`config.mk`:
```
export PLATFORM = asap7
export DESIGN_NAME = screen_wr_sched
export DESIGN_NICKNAME = d
export VERILOG_FILES = /design/src/rtl/fga_pkg.sv /design/src/rtl/screen_wr_buf.sv /design/src/rtl/screen_wr_sched.sv
export SDC_FILE = /design/constraint.sdc
export NUM_CORES = 1
export LEC_CHECK = 0
export BUFFER_PORTS_ARGS = -buffer_cell BUFx4_ASAP7_75t_R
export CAP_MARGIN = 20
export CORE_MARGIN = 1.2
export CORE_UTILIZATION = 55
export CORNER = TC
export DETAILED_ROUTE_END_ITERATION = 12
export GPL_TIMING_DRIVEN = 0
export PLACE_DENSITY = 0.88
export SYNTH_ARGS = -nofsm -noshare
export SYNTH_HDL_FRONTEND = slang
export SYNTH_SLANG_ARGS = --single-unit
```
`constraint.sdc`:
```
# times in ps, capacitances in fF
create_clock -name clk -period 680 [get_ports clk]
set_input_delay 68 -clock clk [delete_from_list [all_inputs] [get_ports clk]]
set_output_delay 68 -clock clk [all_outputs]
set_load 1 [all_outputs]
```
`src/rtl/fga_pkg.sv`:
```
// Shared constants and types for the screen RAM write path.
package fga_pkg;

   localparam int unsigned SCREEN_DEPTH_80x60 = 4800;
   localparam int unsigned SCR_ADDR_W         = 16;
   localparam int unsigned SCR_DATA_W         = 8;

   typedef enum logic [1:0] {
      IDLE,
      FILL,
      DONE
   } fill_state_t;

endpackage

```
`src/rtl/screen_wr_buf.sv`:
```
// One-entry CPU write buffer: accepts only when empty, so a write and a refill never share a cycle.
module screen_wr_buf
   import fga_pkg::*;
#(
   parameter int unsigned ADDR_W = SCR_ADDR_W,
   parameter int unsigned DATA_W = SCR_DATA_W
) (
   input  logic              clk,
   input  logic              rst_n,
   input  logic              in_valid,
   output logic              in_ready,
   input  logic [ADDR_W-1:0] in_addr,
   input  logic [DATA_W-1:0] in_data,
   output logic              out_valid,
   output logic [ADDR_W-1:0] out_addr,
   output logic [DATA_W-1:0] out_data,
   input  logic              out_take
);

   logic              valid_q, valid_d;
   logic [ADDR_W-1:0] addr_q;
   logic [DATA_W-1:0] data_q;
   logic              accept;

   assign in_ready  = ~valid_q;
   assign accept    = in_valid & ~valid_q;
   assign out_valid = valid_q;
   assign out_addr  = addr_q;
   assign out_data  = data_q;

   always_comb begin
      valid_d = valid_q;
      if (out_take) begin
         valid_d = 1'b0;
      end
      if (accept) begin
         valid_d = 1'b1;
      end
   end

   always_ff @(posedge clk or negedge rst_n) begin
      if (!rst_n) begin
         valid_q <= 1'b0;
         addr_q  <= '0;
         data_q  <= '0;
      end else begin
         valid_q <= valid_d;
         if (accept) begin
            addr_q <= in_addr;
            data_q <= in_data;
         end
      end
   end

endmodule

```
`src/rtl/screen_wr_sched.sv`:
```
// Screen RAM write-port scheduler: CPU writes take priority, the fill engine uses idle slots.
// Optional fill abort input is built when SCREEN_WR_FILL_ABORT_EN is defined.
module screen_wr_sched
   import fga_pkg::*;
#(
   parameter int unsigned ADDR_W       = SCR_ADDR_W,
   parameter int unsigned DATA_W       = SCR_DATA_W,
   parameter int unsigned SCREEN_DEPTH = SCREEN_DEPTH_80x60
) (
   input  logic              clk,
   input  logic              rst_n,
   input  logic              wr_hold,
   input  logic              cpu_wr_valid,
   output logic              cpu_wr_ready,
   input  logic [ADDR_W-1:0] cpu_wr_addr,
   input  logic [DATA_W-1:0] cpu_wr_data,
   input  logic              fill_start,
   input  logic [ADDR_W-1:0] fill_base,
   input  logic [ADDR_W-1:0] fill_len,
   input  logic [DATA_W-1:0] fill_data,
   output logic              fill_busy,
   output logic              fill_done,
`ifdef SCREEN_WR_FILL_ABORT_EN
   input  logic              fill_abort,
`endif
   output logic [ADDR_W-1:0] ram_wraddr,
   output logic [DATA_W-1:0] ram_data,
   output logic              ram_wren
);

   localparam logic [ADDR_W-1:0] LastCell = ADDR_W'(SCREEN_DEPTH - 1);

   fill_state_t       state_q, state_d;
   logic [ADDR_W-1:0] ptr_q;
   logic [ADDR_W-1:0] remain_q;
   logic [DATA_W-1:0] fdata_q;
   logic [ADDR_W-1:0] wraddr_q;
   logic [DATA_W-1:0] data_q;
   logic              wren_q;

   logic              buf_valid;
   logic [ADDR_W-1:0] buf_addr;
   logic [DATA_W-1:0] buf_data;
   logic              issue_cpu;
   logic              issue_fill;
   logic              fill_accept;
   logic              abort;

`ifdef SCREEN_WR_FILL_ABORT_EN
   assign abort = fill_abort & (state_q == FILL);
`else
   assign abort = 1'b0;
`endif

   assign issue_cpu   = buf_valid & ~wr_hold;
   assign issue_fill  = ~buf_valid & ~wr_hold & (state_q == FILL);
   // A start pulse seen under hold is dropped rather than queued.
   assign fill_accept = (state_q == IDLE) & fill_start & ~wr_hold;

   screen_wr_buf #(
      .ADDR_W (ADDR_W),
      .DATA_W (DATA_W)
   ) u_buf (
      .clk       (clk),
      .rst_n     (rst_n),
      .in_valid  (cpu_wr_valid),
      .in_ready  (cpu_wr_ready),
      .in_addr   (cpu_wr_addr),
      .in_data   (cpu_wr_data),
      .out_valid (buf_valid),
      .out_addr  (buf_addr),
      .out_data  (buf_data),
      .out_take  (issue_cpu)
   );

   always_ff @(posedge clk or negedge rst_n) begin
      if (!rst_n) begin
         state_q <= IDLE;
      end else begin
         state_q <= state_d;
      end
   end

   always_comb begin
      state_d = state_q;
      unique case (state_q)
         IDLE: begin
            if (fill_accept) begin
               state_d = (fill_len == '0) ? DONE : FILL;
            end
         end
         FILL: begin
            if (issue_fill && remain_q == ADDR_W'(1)) begin
               state_d = DONE;
            end
         end
         DONE: begin
            // Held in DONE so the pulse is not lost while writes are frozen.
            if (!wr_hold) begin
               state_d = IDLE;
            end
         end
         default: state_d = IDLE;
      endcase
      if (abort) begin
         state_d = IDLE;
      end
   end

   always_comb begin
      fill_busy = (state_q == FILL);
      fill_done = (state_q == DONE) & ~wr_hold;
   end

   always_ff @(posedge clk or negedge rst_n) begin
      if (!rst_n) begin
         ptr_q    <= '0;
         remain_q <= '0;
         fdata_q  <= '0;
      end else if (fill_accept) begin
         ptr_q    <= fill_base;
         remain_q <= fill_len;
         fdata_q  <= fill_data;
      end else if (issue_fill) begin
         ptr_q    <= (ptr_q == LastCell) ? '0 : ptr_q + ADDR_W'(1);
         remain_q <= remain_q - ADDR_W'(1);
      end
   end

   always_ff @(posedge clk or negedge rst_n) begin
      if (!rst_n) begin
         wren_q   <= 1'b0;
         wraddr_q <= '0;
         data_q   <= '0;
      end else begin
         wren_q <= issue_cpu | issue_fill;
         if (issue_cpu) begin
            wraddr_q <= buf_addr;
            data_q   <= buf_data;
         end else if (issue_fill) begin
            wraddr_q <= ptr_q;
            data_q   <= fdata_q;
         end
      end
   end

   assign ram_wren   = wren_q;
   assign ram_wraddr = wraddr_q;
   assign ram_data   = data_q;

endmodule
```
`asap7_excerpts/config.mk`:
```
# From asap7/config.mk (excerpt)
# The design's config.mk overrides what is set with ?=.
export DONT_USE_CELLS          = *x1p*_ASAP7* *xp*_ASAP7*
export DONT_USE_CELLS          += SDF* ICG*
export MIN_ROUTING_LAYER       ?= M2
export MIN_CLK_ROUTING_LAYER   ?= M4
export MAX_ROUTING_LAYER       ?= M7
```
`asap7_excerpts/tech.lef`:
```
# From asap7/lef/asap7_tech_1x_201209.lef (excerpt)
LAYER M1
  TYPE ROUTING ;
  DIRECTION VERTICAL ;
  PITCH 0.036 ;
  WIDTH 0.018 ;
END M1
LAYER M2
  TYPE ROUTING ;
  DIRECTION HORIZONTAL ;
  WIDTH 0.018 ;
  PITCH 0.045 0.036 ;
END M2
LAYER M3
  TYPE ROUTING ;
  DIRECTION VERTICAL ;
  PITCH 0.036 ;
  WIDTH 0.018 ;
END M3
LAYER M4
  TYPE ROUTING ;
  DIRECTION HORIZONTAL ;
  PITCH 0.048 ;
  WIDTH 0.024 ;
END M4
LAYER M5
  TYPE ROUTING ;
  DIRECTION VERTICAL ;
  PITCH 0.048 ;
  WIDTH 0.024 ;
END M5
LAYER M6
  TYPE ROUTING ;
  DIRECTION HORIZONTAL ;
  PITCH 0.064 ;
  WIDTH 0.032 ;
END M6
LAYER M7
  TYPE ROUTING ;
  DIRECTION VERTICAL ;
  PITCH 0.064 ;
  WIDTH 0.032 ;
  TYPE ROUTING ;
  DIRECTION VERTICAL ;
END M7
# From asap7/lef/asap7sc7p5t_28_R_1x_220121a.lef (excerpt)
SITE asap7sc7p5t
  CLASS CORE ;
  SIZE 0.054 BY 0.270 ;
END asap7sc7p5t
```
`asap7_excerpts/setRC.tcl`:
```
# From asap7/setRC.tcl (excerpt)
# kohm/um and fF/um, for estimates until the routed wires are extracted.
set_layer_rc -layer M2 -resistance 4.62311E-02 -capacitance 1.84542E-01
set_layer_rc -layer M3 -resistance 3.63251E-02 -capacitance 1.53955E-01
set_layer_rc -layer M4 -resistance 2.03083E-02 -capacitance 1.89434E-01
set_layer_rc -layer M5 -resistance 1.93005E-02 -capacitance 1.71593E-01
set_layer_rc -layer M6 -resistance 1.18619E-02 -capacitance 1.76146E-01
set_layer_rc -layer M7 -resistance 1.25311E-02 -capacitance 1.47030E-01
set_wire_rc -signal -resistance 3.23151E-02 -capacitance 1.73323E-01
set_wire_rc -clock -resistance 5.13971E-02 -capacitance 1.44549E-01
```
`asap7_excerpts/cells.lib`:
```
/* Parts of the Liberty data used for synthesis and timing (excerpt, values as in the source).
   Cells: for some kinds of gate, the type with the most instances after synthesis (run 1). Some
   cells of the worst setup path after synthesis (run 1) are included. Some of that path's arcs have
   their delay table, with only the index points near the path's slews and loads. Where several
   tables fit an arc's edges, the slowest sets its delay; tables that set no delay on this path are
   left out. The other tables are samples, cut to their first index points. All files have the units
   and conditions of the first. Other cells, attributes and tables are omitted. */
/* asap7/lib/NLDM/asap7sc7p5t_AO_RVT_TT_nldm_211120.lib.gz */
library (asap7sc7p5t_AO_RVT_TT_nldm_211120) {
  delay_model : table_lookup;
  capacitive_load_unit (1,ff);
  leakage_power_unit : "1pW";
  time_unit : "1ps";
  voltage_unit : "1V";
  nom_temperature : 25;
  nom_voltage : 0.7;
  operating_conditions (PVT_0P7V_25C) {
    process : 1;
    temperature : 25;
    voltage : 0.7;
  }
  lu_table_template (delay_template_7x7_x1) {
    variable_1 : input_net_transition;
    variable_2 : total_output_net_capacitance;
  }
  cell (AO21x1_ASAP7_75t_R) {
    area : 0.08748;
    leakage_power () {
      value : 121.333;
    }
    pin (Y) {
      direction : output;
      function : "(A1 * A2) + (B)";
    }
    pin (A1) {
      direction : input;
      capacitance : 0.556025;
      rise_capacitance : 0.556025;
      fall_capacitance : 0.547479;
    }
    pin (A2) {
      direction : input;
      capacitance : 0.57002;
      rise_capacitance : 0.57002;
      fall_capacitance : 0.56961;
    }
    pin (B) {
      direction : input;
      capacitance : 0.570737;
      rise_capacitance : 0.56451;
      fall_capacitance : 0.570737;
    }
  }
  cell (AO32x1_ASAP7_75t_R) {
    area : 0.11664;
    pin (Y) {
      direction : output;
      function : "(A1 * A2 * A3) + (B1 * B2)";
      timing () {
        related_pin : "A2";
        timing_sense : positive_unate;
        timing_type : combinational;
        when : "(A1 * A3 * B1 * !B2)";
        cell_fall (delay_template_7x7_x1) {
          index_1 ("10, 20");
          index_2 ("0.72, 1.44");
          values ( \
            "29.265, 32.6726", \
            "31.847, 35.2684" \
          );
        }
      }
    }
    pin (A1) {
      direction : input;
      capacitance : 0.502399;
      rise_capacitance : 0.498511;
      fall_capacitance : 0.502399;
    }
    pin (A2) {
      direction : input;
      capacitance : 0.416872;
      rise_capacitance : 0.416872;
      fall_capacitance : 0.413182;
    }
    pin (A3) {
      direction : input;
      capacitance : 0.465327;
      rise_capacitance : 0.465327;
      fall_capacitance : 0.461051;
    }
    pin (B1) {
      direction : input;
      capacitance : 0.443051;
      rise_capacitance : 0.443051;
      fall_capacitance : 0.443037;
    }
    pin (B2) {
      direction : input;
      capacitance : 0.401133;
      rise_capacitance : 0.401133;
      fall_capacitance : 0.395474;
    }
  }
}
/* asap7/lib/NLDM/asap7sc7p5t_INVBUF_RVT_TT_nldm_220122.lib.gz */
library (asap7sc7p5t_INVBUF_RVT_TT_nldm_211120) {
  cell (BUFx2_ASAP7_75t_R) {
    area : 0.0729;
    leakage_power () {
      value : 136.426;
    }
    pin (Y) {
      direction : output;
      function : "A";
    }
    pin (A) {
      direction : input;
      capacitance : 0.534279;
      rise_capacitance : 0.534279;
      fall_capacitance : 0.53423;
    }
  }
  cell (INVx1_ASAP7_75t_R) {
    area : 0.04374;
    leakage_power () {
      value : 51.1588;
    }
    pin (Y) {
      direction : output;
      function : "!A";
    }
    pin (A) {
      direction : input;
      capacitance : 0.619928;
      rise_capacitance : 0.619928;
      fall_capacitance : 0.619647;
    }
  }
}
/* asap7/lib/NLDM/asap7sc7p5t_SEQ_RVT_TT_nldm_220123.lib */
library (asap7sc7p5t_SEQ_RVT_TT_nldm_220123) {
  lu_table_template (delay_template_7x7) {
    variable_1 : input_net_transition;
    variable_2 : total_output_net_capacitance;
  }
  power_lut_template (passive_power_template_7x1) {
    variable_1 : input_transition_time;
  }
  cell (DFFASRHQNx1_ASAP7_75t_R) {
    area : 0.37908;
    leakage_power () {
      value : 288.555;
    }
    pin (QN) {
      direction : output;
      function : "IQN";
      timing () {
        related_pin : "CLK";
        timing_sense : non_unate;
        timing_type : rising_edge;
        cell_fall (delay_template_7x7) {
          index_1 ("5, 10, 20");
          index_2 ("1.44, 2.88, 5.76, 11.52");
          values ( \
            "58.133, 67.2161, 80.6453, 102.26", \
            "59.8579, 68.9454, 82.3745, 103.994", \
            "63.2169, 72.3062, 85.7377, 107.359" \
          );
        }
      }
    }
    pin (CLK) {
      direction : input;
      capacitance : 0.462899;
      rise_capacitance : 0.462899;
      fall_capacitance : 0.461096;
      internal_power () {
        when : "(!D * !RESETN * !SETN * !QN)";
        rise_power (passive_power_template_7x1) {
          index_1 ("5, 10");
          values ( \
            "0.267014, 0.264108" \
          );
        }
      }
    }
    pin (D) {
      direction : input;
      capacitance : 0.561679;
      rise_capacitance : 0.561679;
      fall_capacitance : 0.558755;
    }
    pin (RESETN) {
      direction : input;
      capacitance : 0.73979;
      rise_capacitance : 0.73979;
      fall_capacitance : 0.737324;
    }
    pin (SETN) {
      direction : input;
      capacitance : 1.07945;
      rise_capacitance : 1.07724;
      fall_capacitance : 1.07945;
    }
    ff (IQN,IQNN) {
      clear : "!SETN";
      clocked_on : "CLK";
      next_state : "!D";
      preset : "!RESETN";
    }
  }
}
/* asap7/lib/NLDM/asap7sc7p5t_SIMPLE_RVT_TT_nldm_211120.lib.gz */
library (asap7sc7p5t_SIMPLE_RVT_TT_nldm_211120) {
  lu_table_template (delay_template_7x7_x1) {
    variable_1 : input_net_transition;
    variable_2 : total_output_net_capacitance;
  }
  power_lut_template (power_template_7x7_x1) {
    variable_1 : input_transition_time;
    variable_2 : total_output_net_capacitance;
  }
  cell (NOR2x1_ASAP7_75t_R) {
    area : 0.08748;
    leakage_power () {
      value : 82.0628;
    }
    pin (Y) {
      direction : output;
      function : "(!A * !B)";
      internal_power () {
        related_pin : "B";
        rise_power (power_template_7x7_x1) {
          index_1 ("5, 10");
          index_2 ("0.72, 1.44");
          values ( \
            "0.228081, 0.232551", \
            "0.22085, 0.227728" \
          );
        }
      }
    }
    pin (A) {
      direction : input;
      capacitance : 1.00136;
      rise_capacitance : 0.963743;
      fall_capacitance : 1.00136;
    }
    pin (B) {
      direction : input;
      capacitance : 1.01718;
      rise_capacitance : 1.01718;
      fall_capacitance : 1.01471;
    }
  }
  cell (OR3x1_ASAP7_75t_R) {
    area : 0.08748;
    pin (Y) {
      direction : output;
      function : "(A) + (B) + (C)";
      timing () {
        related_pin : "C";
        timing_sense : positive_unate;
        timing_type : combinational;
        cell_fall (delay_template_7x7_x1) {
          index_1 ("20, 40");
          index_2 ("0.72, 1.44");
          values ( \
            "31.1625, 34.7543", \
            "34.8504, 38.4776" \
          );
        }
      }
    }
    pin (A) {
      direction : input;
      capacitance : 0.591509;
      rise_capacitance : 0.591509;
      fall_capacitance : 0.589412;
    }
    pin (B) {
      direction : input;
      capacitance : 0.553062;
      rise_capacitance : 0.541743;
      fall_capacitance : 0.553062;
    }
    pin (C) {
      direction : input;
      capacitance : 0.553348;
      rise_capacitance : 0.540973;
      fall_capacitance : 0.553348;
    }
  }
  cell (OR3x2_ASAP7_75t_R) {
    area : 0.10206;
    pin (Y) {
      direction : output;
      function : "(A) + (B) + (C)";
      timing () {
        related_pin : "B";
        timing_sense : positive_unate;
        timing_type : combinational;
        cell_fall (delay_template_7x7_x1) {
          index_1 ("20, 40");
          index_2 ("2.88, 5.76");
          values ( \
            "41.9452, 48.5763", \
            "46.7935, 53.415" \
          );
        }
      }
    }
    pin (A) {
      direction : input;
      capacitance : 0.59146;
      rise_capacitance : 0.59146;
      fall_capacitance : 0.590717;
    }
    pin (B) {
      direction : input;
      capacitance : 0.551112;
      rise_capacitance : 0.539741;
      fall_capacitance : 0.551112;
    }
    pin (C) {
      direction : input;
      capacitance : 0.58047;
      rise_capacitance : 0.568895;
      fall_capacitance : 0.58047;
    }
  }
  cell (OR4x2_ASAP7_75t_R) {
    area : 0.11664;
    pin (Y) {
      direction : output;
      function : "(A) + (B) + (C) + (D)";
      timing () {
        related_pin : "B";
        timing_sense : positive_unate;
        timing_type : combinational;
        cell_fall (delay_template_7x7_x1) {
          index_1 ("40, 80");
          index_2 ("2.88, 5.76");
          values ( \
            "55.7372, 63.1759", \
            "64.3237, 71.7995" \
          );
        }
      }
    }
    pin (A) {
      direction : input;
      capacitance : 0.594252;
      rise_capacitance : 0.594252;
      fall_capacitance : 0.593237;
    }
    pin (B) {
      direction : input;
      capacitance : 0.551577;
      rise_capacitance : 0.539858;
      fall_capacitance : 0.551577;
    }
    pin (C) {
      direction : input;
      capacitance : 0.548324;
      rise_capacitance : 0.536945;
      fall_capacitance : 0.548324;
    }
    pin (D) {
      direction : input;
      capacitance : 0.565738;
      rise_capacitance : 0.553435;
      fall_capacitance : 0.565738;
    }
  }
}
```
# [Word-level counts from Yosys, hierarchy flattened]
# Cells that the tools add are included.
[word_totals] reg_bits=92 wordCells=52 in_bits=69
[op_classes] bitwise_logic=10 add_sub_neg=2 n_mux=16 reduce_logical=7 n_eq_ne=7
[op_table] op="$mux 16" n=7
[op_table] op="$add 16x1->16 const B" n=1
[op_table] op="$eq 16x1->1 const B" n=1
[op_table] op="$eq 16x13->1 const B" n=1
[op_table] op="$logic_not 16->1" n=1
[op_table] op="$mux 8" n=2
[op_table] op="$sub 16x1->16 const B" n=1
[op_table] op="$mux 2" n=4
[op_table] op="$and 1x1->1" n=7
[op_table] op="$pmux 2 s3" n=1
[op_table] op="$reduce_bool 2->1" n=3
[op_table] op="$ne 2x2->1 const B" n=2
[op_table] op="$reduce_and 3->1" n=1
[op_table] op="$eq 2x1->1 const B" n=1
[op_table] op="$eq 2x2->1 const B" n=1
[op_table] op="$logic_not 2->1" n=1
[op_table] op="$mux 1" n=2
[op_table] op="$ne 2x1->1 const B" n=1
[op_table] op="$not 1->1" n=2
[op_table] op="$logic_and 1x1->1" n=1
[op_table] op="$or 1x1->1" n=1

# [Logic depth before layout (Yosys ltp)]
# Gate-level depths: netlist (run 1).
[depth] depth_word=6 ltp_mapped=7 ltp_nobuf=5

# [Hierarchy]
# From an unflattened synthesis (run 1), not the netlist that was laid out.
[hier_totals] cells_unflattened=497 area_unflattened_um2=73.031
[modules_own_cells] mod="screen_wr_sched" instances=1 area_each_um2=55.958 cells_per_inst=387
[modules_own_cells] mod="screen_wr_buf" instances=1 area_each_um2=17.073 cells_per_inst=110

# [Worst setup path after synthesis (run 1)]
# OpenSTA, ideal clock, no wires.
[synth_path] path_kind="reg-to-reg" start="register ptr_q[1]" end="register ptr_q[12]" setup_slack_ps=386.9 n_path_buf=0 period_less_slack_ps=293.1 arrival_ps=284.4 path_stages_with_launch=6 t_required_ps=671.3 cell_sequence="DFFASRHQNx1 -> OR4x2 -> OR3x2 -> OR4x1 -> OR3x1 -> AO32x1"
[synth_via] elab_chain_len=4 elab_cells_between_ends=5 classes_between="add/sub (1); eq/ne (1); mux (3)"
[synth_rtl] item="start, declared" line="screen_wr_sched.sv:34" text="logic [ADDR_W-1:0] ptr_q;"
[synth_rtl] item="start signal, assigned" line="screen_wr_sched.sv:121" text="ptr_q <= fill_base;"
[synth_rtl] item="start signal, assigned" line="screen_wr_sched.sv:125" text="ptr_q <= (ptr_q == LastCell) ? '0 : ptr_q + ADDR_W'(1);"
[synth_rtl] item="$add 16x1->16 / $eq 16x13->1 (equally long branches)" line="screen_wr_sched.sv:125"
[synth_rtl] item="$mux 16 (*)" line="screen_wr_sched.sv:125"
[synth_rtl] item="$mux 16 (*)" line="screen_wr_sched.sv:124" text="end else if (issue_fill) begin"
[synth_rtl] item="$mux 16 (*)" line="screen_wr_sched.sv:120" text="end else if (fill_accept) begin"
# Mark *: on every way between the ends. The rest lies on a longest branch, timed or not. The select of a mux whose other input is x is not followed.
# A chain may end at the register's enable or synchronous reset.

# [Worst setup path after layout (run 1)]
[layout_path] start="register state_q[1]" end="register ptr_q[5]"
[layout_via] elab_chain_len=4 elab_cells_between_ends=7 classes_between="eq/ne (1); mux (1); bitwise (3); reduce/logical (2)"
[layout_rtl] item="start, declared" line="screen_wr_sched.sv:33" text="fill_state_t state_q, state_d;"
[layout_rtl] item="start signal, assigned" line="screen_wr_sched.sv:80" text="state_q <= state_d;"
[layout_rtl] item="$logic_not 2->1" line="screen_wr_sched.sv:58" text="assign fill_accept = (state_q == IDLE) & fill_start & ~wr_hold;"
[layout_rtl] item="$and 1x1->1 (2 in series)" line="screen_wr_sched.sv:58"
[layout_rtl] item="$mux 16 / $reduce_bool 2->1 (equally long branches)"
# Several ways; a longest one is shown, not always the timed one.

# [Use of the excerpt's cells after synthesis (run 1)]
[synth_cell_usage] cell="DFFASRHQNx1" n=92 total_area_um2=34.875
[synth_cell_usage] cell="NOR2x1" n=64 total_area_um2=5.599
[synth_cell_usage] cell="AO21x1" n=56 total_area_um2=4.899
[synth_cell_usage] cell="INVx1" n=43 total_area_um2=1.881
[synth_cell_usage] cell="BUFx2" n=29 total_area_um2=2.114
[synth_cell_usage] cell="OR3x1" n=10 total_area_um2=0.875
[synth_cell_usage] cell="AO32x1" n=6 total_area_um2=0.700
[synth_cell_usage] cell="OR4x2" n=2 total_area_um2=0.233
[synth_cell_usage] cell="OR3x2" n=1 total_area_um2=0.102
[synth_cell_usage] cell="types not in the excerpt (24)" n=175 total_area_um2=19.377
[synth_cell_usage] cell="total" n=478 total_area_um2=70.655

# [Slew, load and delay along the worst setup path after synthesis (run 1)]
# OpenSTA, ideal clock, no wires.
[synth_launch] path_kind="reg-to-reg" launch_clk_at_ps=0.0
[synth_path_arcs] cell="DFFASRHQNx1" pins="CLK->QN" edge_in_out="rise->fall" input_transition_ps=0.0 output_load_fF=4.02 cell_delay_ps=70.8
[synth_path_arcs] cell="OR4x2" pins="B->Y" edge_in_out="fall->fall" input_transition_ps=45.4 output_load_fF=4.66 cell_delay_ps=61.5
[synth_path_arcs] cell="OR3x2" pins="B->Y" edge_in_out="fall->fall" input_transition_ps=28.9 output_load_fF=4.86 cell_delay_ps=48.7
[synth_path_arcs] cell="OR4x1" pins="D->Y" edge_in_out="fall->fall" input_transition_ps=26.3 output_load_fF=1.51 cell_delay_ps=45.0
[synth_path_arcs] cell="OR3x1" pins="C->Y" edge_in_out="fall->fall" input_transition_ps=20.1 output_load_fF=0.41 cell_delay_ps=29.7
[synth_path_arcs] cell="AO32x1" pins="A2->Y" edge_in_out="fall->fall" input_transition_ps=10.9 output_load_fF=0.56 cell_delay_ps=28.7
[synth_path_end] arrival_ps=284.4 t_required_ps=671.3 setup_slack_ps=386.9

==> metrics.cfg, run 1 <==
[run_status]
status=finished clean

[synth]
synth_common_cells=DFFASRHQNx1 (92), NOR2x1 (64), AO21x1 (56)
async_flop_share_pct=100
synth_top_flop_cell=DFFASRHQNx1
synth.yosys.seq_area_share_pct=49.4
synth_warnings=1
syn_avg_cell_area_um2=0.148
synth_top_cell_area_share_pct=49.4
syn_area_um2=70.7
ys_top_cells_by_area=DFFASRHQNx1 (49%), NOR2x1 (7.9%), AO21x1 (6.9%)
syn_inst=478
yosys.cell_count.top_type=DFFASRHQNx1
synth.ff_latch_count=92
ys_types=33
synth_largest_area_cell=DFFASRHQNx1

[power_and_ir_drop]
cellLeakagePower_nw=58.8
p_total_mw=0.692
ir_drop_mv=4.78
power_per_cell_area_nw_per_um2=7820

[sta]
rsz0062_at_grt=no
fin_setup_tns_ps=0
finalHoldViolations=0
min_period_over_period_pct=47.7
period_needed_ps=324
worst_pin_slew_ps=233
max_freq_mhz=3090
finClkSkew_ps=4.09
slew_headroom_pct=27.3
setup_viol=0
setup_ws_ps=356
drv_slew=0

[floorplan]
die_w_um=13.7
rows=41
io_pins=97
die_area_um2=189
core_um2=125
chipHeight_um=13.7
start_util_pct=56.6

[clock_network]
post_cts.repair.setup_buffers=0
clk_pin_slew_ps=26
hold_buffers=0
clkSinkCount=92
cts_resized=0
cts_root_buffer=BUFx4
cts_tree=built
numCtsBuffers=9
insertion_delay_ps=65
clockBufferDepth=2
htree_num_levels=3

[layout]
drive_gt1_share_pct=32.9
layout.nets=745
stdcell_area_um2=88.5
insertedDiodeCount=0
fillers=631
syn_to_final_growth_pct=25.2

[route]
wl_m2_um=511
vias=5293
avgRoutedWirePerCell_um=2.02
drc_errors=0
drt_iter0_drc=136
finalWirelength_um=1540
dr.pass1.iters=4
dr_wl_m4_um=181
drtAntennaViolNets=0
m3_length_um=751
avgViaCountPerCell=6.94

[place]
io_buffer_count=96
place_ws_ps=352
gp_congestion=0.593
dp_hpwl_um=1180
detailed_place.area_um2=86.8

[worst_setup_path]
cp-start-kind=flip-flop
critical_path_class=reg -> reg
endpoint_kind=flip-flop
worstPathMaxFanout=10
cp.required_ps=727
cp.arrival_ps=371

[global_route]
grt_usage_pct=9.80
grt_pass1_wl_um=2420
grt_max_degree=93
grt_pass1_vias=4945
grt_remaining_overflow=0

[flow_run]
drv_cap=0

[worst_hold_path]
hold_path.class=in -> reg

-- sequential cells by signal, indices dropped and copies added (netlist names) --
signal           count
ptr_q               16
u_buf.out_data       8
state_q              2
ram_data             8
ram_wraddr          16
remain_q            16
u_buf.out_valid      1
u_buf.out_addr      16
fdata_q              8
ram_wren             1
-- worst paths after layout --
check / slack (ps) / depth (start not counted) / to / start
setup / recovery: 356 / 6 / ptr_q[5] / state_q[1]
hold / removal: 27 / 2 / u_buf.out_addr[1] / cpu_wr_addr[1]
setup reg to reg: 356 / 6 / ptr_q[5] / state_q[1]
hold reg to reg: 73 / 2 / remain_q[13] / remain_q[13]
max in group asynchronous: 578 / 1 / ram_data[2] / rst_n
min in group asynchronous: 38 / 1 / remain_q[5] / rst_n
-- through the flow --
stage | utilization [%] | std cells | hold WS [ps]
finish | 70.8 | 763 | 26.9
global route | 70.8 | 763 | 23.4
CTS | 70.8 | 763 | 26.4
detailed placement | 69.5 | 747 | 74.7
global placement | 69.5 | 747 | 73.1
floorplan | - | 569 | 46.8
-- layout make-up --
class / count / area [um2] / share of cell area [%]
tie: 92 / 4.02 / 4.55
sequential: 92 / 34.9 / 39.4
timing repair buffer: 96 / 9.80 / 11.1
tap: 82 / 2.39 / 2.70
buffer: 31 / 2.35 / 2.65
inverter: 43 / 1.88 / 2.13
multi-input combinational: 311 / 31.5 / 35.6
clock buffer: 13 / 1.41 / 1.60
clock inverter: 3 / 0.248 / 0.280
-- report_power, final --
part           leakage, nW  internal [mW]  switching (mW)
Combinational         41.2          0.167           0.131
Clock                 1.97         0.0385          0.0529
Sequential            15.7          0.244          0.0585
-- routing by layer --
metal	GRT usage, %	vias to the layer above	share of wire (%)
M1	-	1944	-
M2	21.5	2813	33
M3	19.9	444	49
M4	2.24	92	12
M5	4.62	0	6.2
M6	0	0	0
M7	0	-	0
-- critical path, cell delays in order (launching register included) --
cell         delay (ps)
DFFASRHQNx1          75
INVx1                25
OR4x1                57
BUFx2                45
BUFx2                50
OAI21x1              21
AO222x2              29
-- logic make-up (layout without fill, tap and decap cells) --
group | Yosys count | after routing | synth area share (%)
xor gates and xnor gates | 8 | 8 | 1.82
buffers and inverters | 74 | 186 | 5.98
and+or+nand+nor | 172 | 172 | 22.5
DFF | 92 | 92 | 49.4
other | 1 | 92 | 0.0619
AOI/OAI and AO/OA | 131 | 131 | 20.3
-- cell usage in the layout (no fill, tap or decap), drive strengths merged, types with 2 or more instances in the layout --
cell type    n
OR4         12
AOI21        6
AO32         6
XOR2         2
NOR3         4
OA211       22
AND2        17
AO221       13
AND4         7
BUF        140
DFFASRHQN   92
AND5         3
AO21        56
OAI21        8
AO222        2
NOR2        64
AOI211       5
AND3         7
AO22         4
OR3         11
XNOR2        6
TIEHI       92
INV         46
OR2         19
NAND2       27
OA21         9
(Power assumes the default switching activity.)
==> inputs of run 2 (changes only) <==
clock period = 310 ps   (was 680 ps; I/O delays follow)
==> run 2 against run 1 <==
Utilization up 4.0 points. Sequential power rose by 120%. Die area did not move. Clock skew is 0.47 ps higher. Flip-flop and latch count did not move. Sequential share of layout area down 2.1 points. Power grew 120%. Critical path type unchanged. Largest cell class unchanged. Largest power group is now combinational logic.
==> metrics.cfg, run 2 (synthesized netlist as in run 1, its figures left out) <==
[run_status]
status=finished clean  ; unchanged

[sta]
slew_headroom_pct=29.2  ; was 27.3%
drv_slew=0  ; unchanged
setup_viol=0  ; unchanged
period_needed_ps=306  ; was 324 ps
min_period_over_period_pct=98.8  ; was 47.7%
max_freq_mhz=3270  ; was 3090 MHz
fin_setup_tns_ps=0  ; unchanged
finalHoldViolations=0  ; unchanged
finClkSkew_ps=4.55  ; was 4.09 ps
worst_pin_slew_ps=227  ; was 233 ps

[layout]
final_common_cell=BUFx4  ; unchanged
stdcell_count=828  ; was 763
fillers=595  ; was 631
stdcell_area_um2=93.5  ; was 88.5 um2
syn_to_final_growth_pct=32.3  ; was 25.2%
insertedDiodeCount=0  ; unchanged
most-common-layout-cells=BUFx4 (105), DFFASRHQNx1 (92), TIEHIx1 (92)  ; unchanged
drive_gt1_share_pct=38.9  ; was 32.9%
layout.nets=810  ; was 745

[route]
drtAntennaViolNets=0  ; unchanged
drt_iter0_drc=150  ; was 136
vias=5572  ; was 5293
avgViaCountPerCell=6.73  ; was 6.94
avgRoutedWirePerCell_um=1.93  ; was 2.02 um
dr.pass1.iters=4  ; unchanged
drc_errors=0  ; unchanged
finalWirelength_um=1600  ; was 1540 um

[place]
detailed_place.area_um2=86.8  ; unchanged
io_buffer_count=96  ; unchanged
dpl.cell_count=747  ; unchanged
gp_congestion=0.593  ; unchanged
dp_hpwl_um=1180  ; unchanged

[power_and_ir_drop]
internal_power_mw=1.01  ; was 0.449 mW
ir_drop_mv=10.5  ; was 4.78 mV
clkPwrFrac_pct=13.0  ; was 13.2%
p_sw_share_pct=34.8  ; was 35.0%
cellLeakagePower_nw=64.5  ; was 58.8 nW
p_seq_share_pct=42.5  ; was 43.7%
p_switching_mw=0.541  ; was 0.242 mW
power_per_cell_area_nw_per_um2=16600  ; was 7820 nW/um2
combinationalPowerShare_pct=44.5  ; was 43.1%

[clock_network]
htree_num_levels=3  ; unchanged
cts_root_buffer=BUFx4  ; unchanged
clockBufferDepth=2  ; unchanged
clkSinkCount=92  ; unchanged
numCtsBuffers=9  ; unchanged
clk_pin_slew_ps=28  ; was 26 ps
insertion_delay_ps=65  ; about the same
cts_tree=built  ; unchanged

[worst_setup_path]
crit_chain=BUFx6f -> OR4x2 -> OR3x2 -> OR4x1 -> OR3x1 -> AO32x1  ; was INVx1 -> OR4x1 -> BUFx2 -> BUFx2 -> OAI21x1 -> AO222x2
cp-start-kind=flip-flop  ; unchanged
slowest_stage=DFFASRHQNx1  ; unchanged
critical_path_class=reg -> reg  ; unchanged
endpoint_kind=flip-flop  ; unchanged
worstPathMaxFanout=7  ; was 10
cp.required_ps=370  ; was 727 ps
cp.arrival_ps=366  ; was 371 ps
max_stage_delay_ps=64  ; was 75 ps

[global_route]
grt_remaining_overflow=0  ; unchanged
grt_max_degree=93  ; unchanged
grt_usage_pct=10.1  ; was 9.80%
grt_pass1_wl_um=2500  ; was 2420 um
grt_pass1_vias=5171  ; was 4945

[floorplan]
io_pins=97  ; unchanged
core_um2=125  ; unchanged
start_util_pct=56.6  ; unchanged
die_area_um2=189  ; unchanged
chipHeight_um=13.7  ; unchanged
rows=41  ; unchanged
die_w_um=13.7  ; unchanged

[flow_run]
drv_cap=0  ; unchanged

[worst_hold_path]
hold_path.class=in -> async  ; was in -> reg

[run 2: critical path, delay by kind of cell (launching register included)]
| kind | cells | cell delay (ps) |
|---|---|---|
| and+or+nand+nor | 4 | 180 |
| DFF | 1 | 64 |
| AOI/OAI and AO/OA | 1 | 30 |
| buffers and inverters | 1 | 25 |
[run 2: layout make-up]
class | count | area, um2 | share of cell area [%]
buffer | 31 | 2.41 | 2.57
clock buffer | 13 | 1.41 | 1.51
clock inverter | 3 | 0.248 | 0.265
inverter | 43 | 1.88 | 2.01
multi-input combinational | 311 | 31.5 | 33.7
sequential | 92 | 34.9 | 37.3
tap | 82 | 2.39 | 2.56
tie | 92 | 4.02 | 4.30
timing repair buffer | 161 | 14.7 | 15.8
[run 2: worst paths after layout]
path / from / to / slack, ps / cells after the start
worst max-delay path: ptr_q[0] / ptr_q[12] / 4 / 6
worst min-delay path: rst_n / remain_q[5] / 3 / 1
worst max register to register: ptr_q[0] / ptr_q[12] / 4 / 6
worst min register to register: remain_q[13] / remain_q[13] / 73 / 2
max in group asynchronous: rst_n / ram_data[3] / 247 / 1
min in group clk: cpu_wr_addr[0] / u_buf.out_addr[0] / 7 / 3
[run 2: power by group through the flow]
stage	registers, mW	logic, mW	clock network [mW]
after floorplan	0.651	0.479	0
after detailed placement	0.670	0.649	0
after CTS	0.658	0.670	0.201
final	0.659	0.692	0.201
after global routing	0.667	0.721	0.211
after global placement	0.667	0.638	0
[run 2: timing repair]
action / in CTS / in global routing
setup buffers: 1 / 9
endpoints found under the hold margin: 53 / 2
endpoints found under the setup margin: 9 / 15
cloned: 0 / 0
resized for setup: 2 / 3
pin swaps: 0 / 3
hold buffers: 53 / 2
[run 2: per-layer routing]
layer / share of wire, % / wire (um) / up-vias / GRT usage [%]
M7: 0 / 0 / - / 0
M6: 0 / 0 / 0 / 0
M5: 5.4 / 86 / 0 / 4.59
M4: 11 / 181 / 81 / 2.13
M3: 50 / 802 / 439 / 20.9
M2: 33 / 525 / 2978 / 22.0
M1: - / - / 2074 / -
[run 2: through the flow]
stage | total power, mW | utilization, % | setup WS, ps | hold slack [ps]
floorplan | 1.13 | - | 16.9 | 9.84
global placement | 1.30 | 69.5 | 1.01 | 62.6
detailed placement | 1.32 | 69.5 | -1.86 | 62.9
CTS | 1.53 | 74.0 | 0.823 | 1.54
global route | 1.60 | 74.8 | -0.812 | 3.39
finish | 1.55 | 74.8 | 3.74 | 2.81
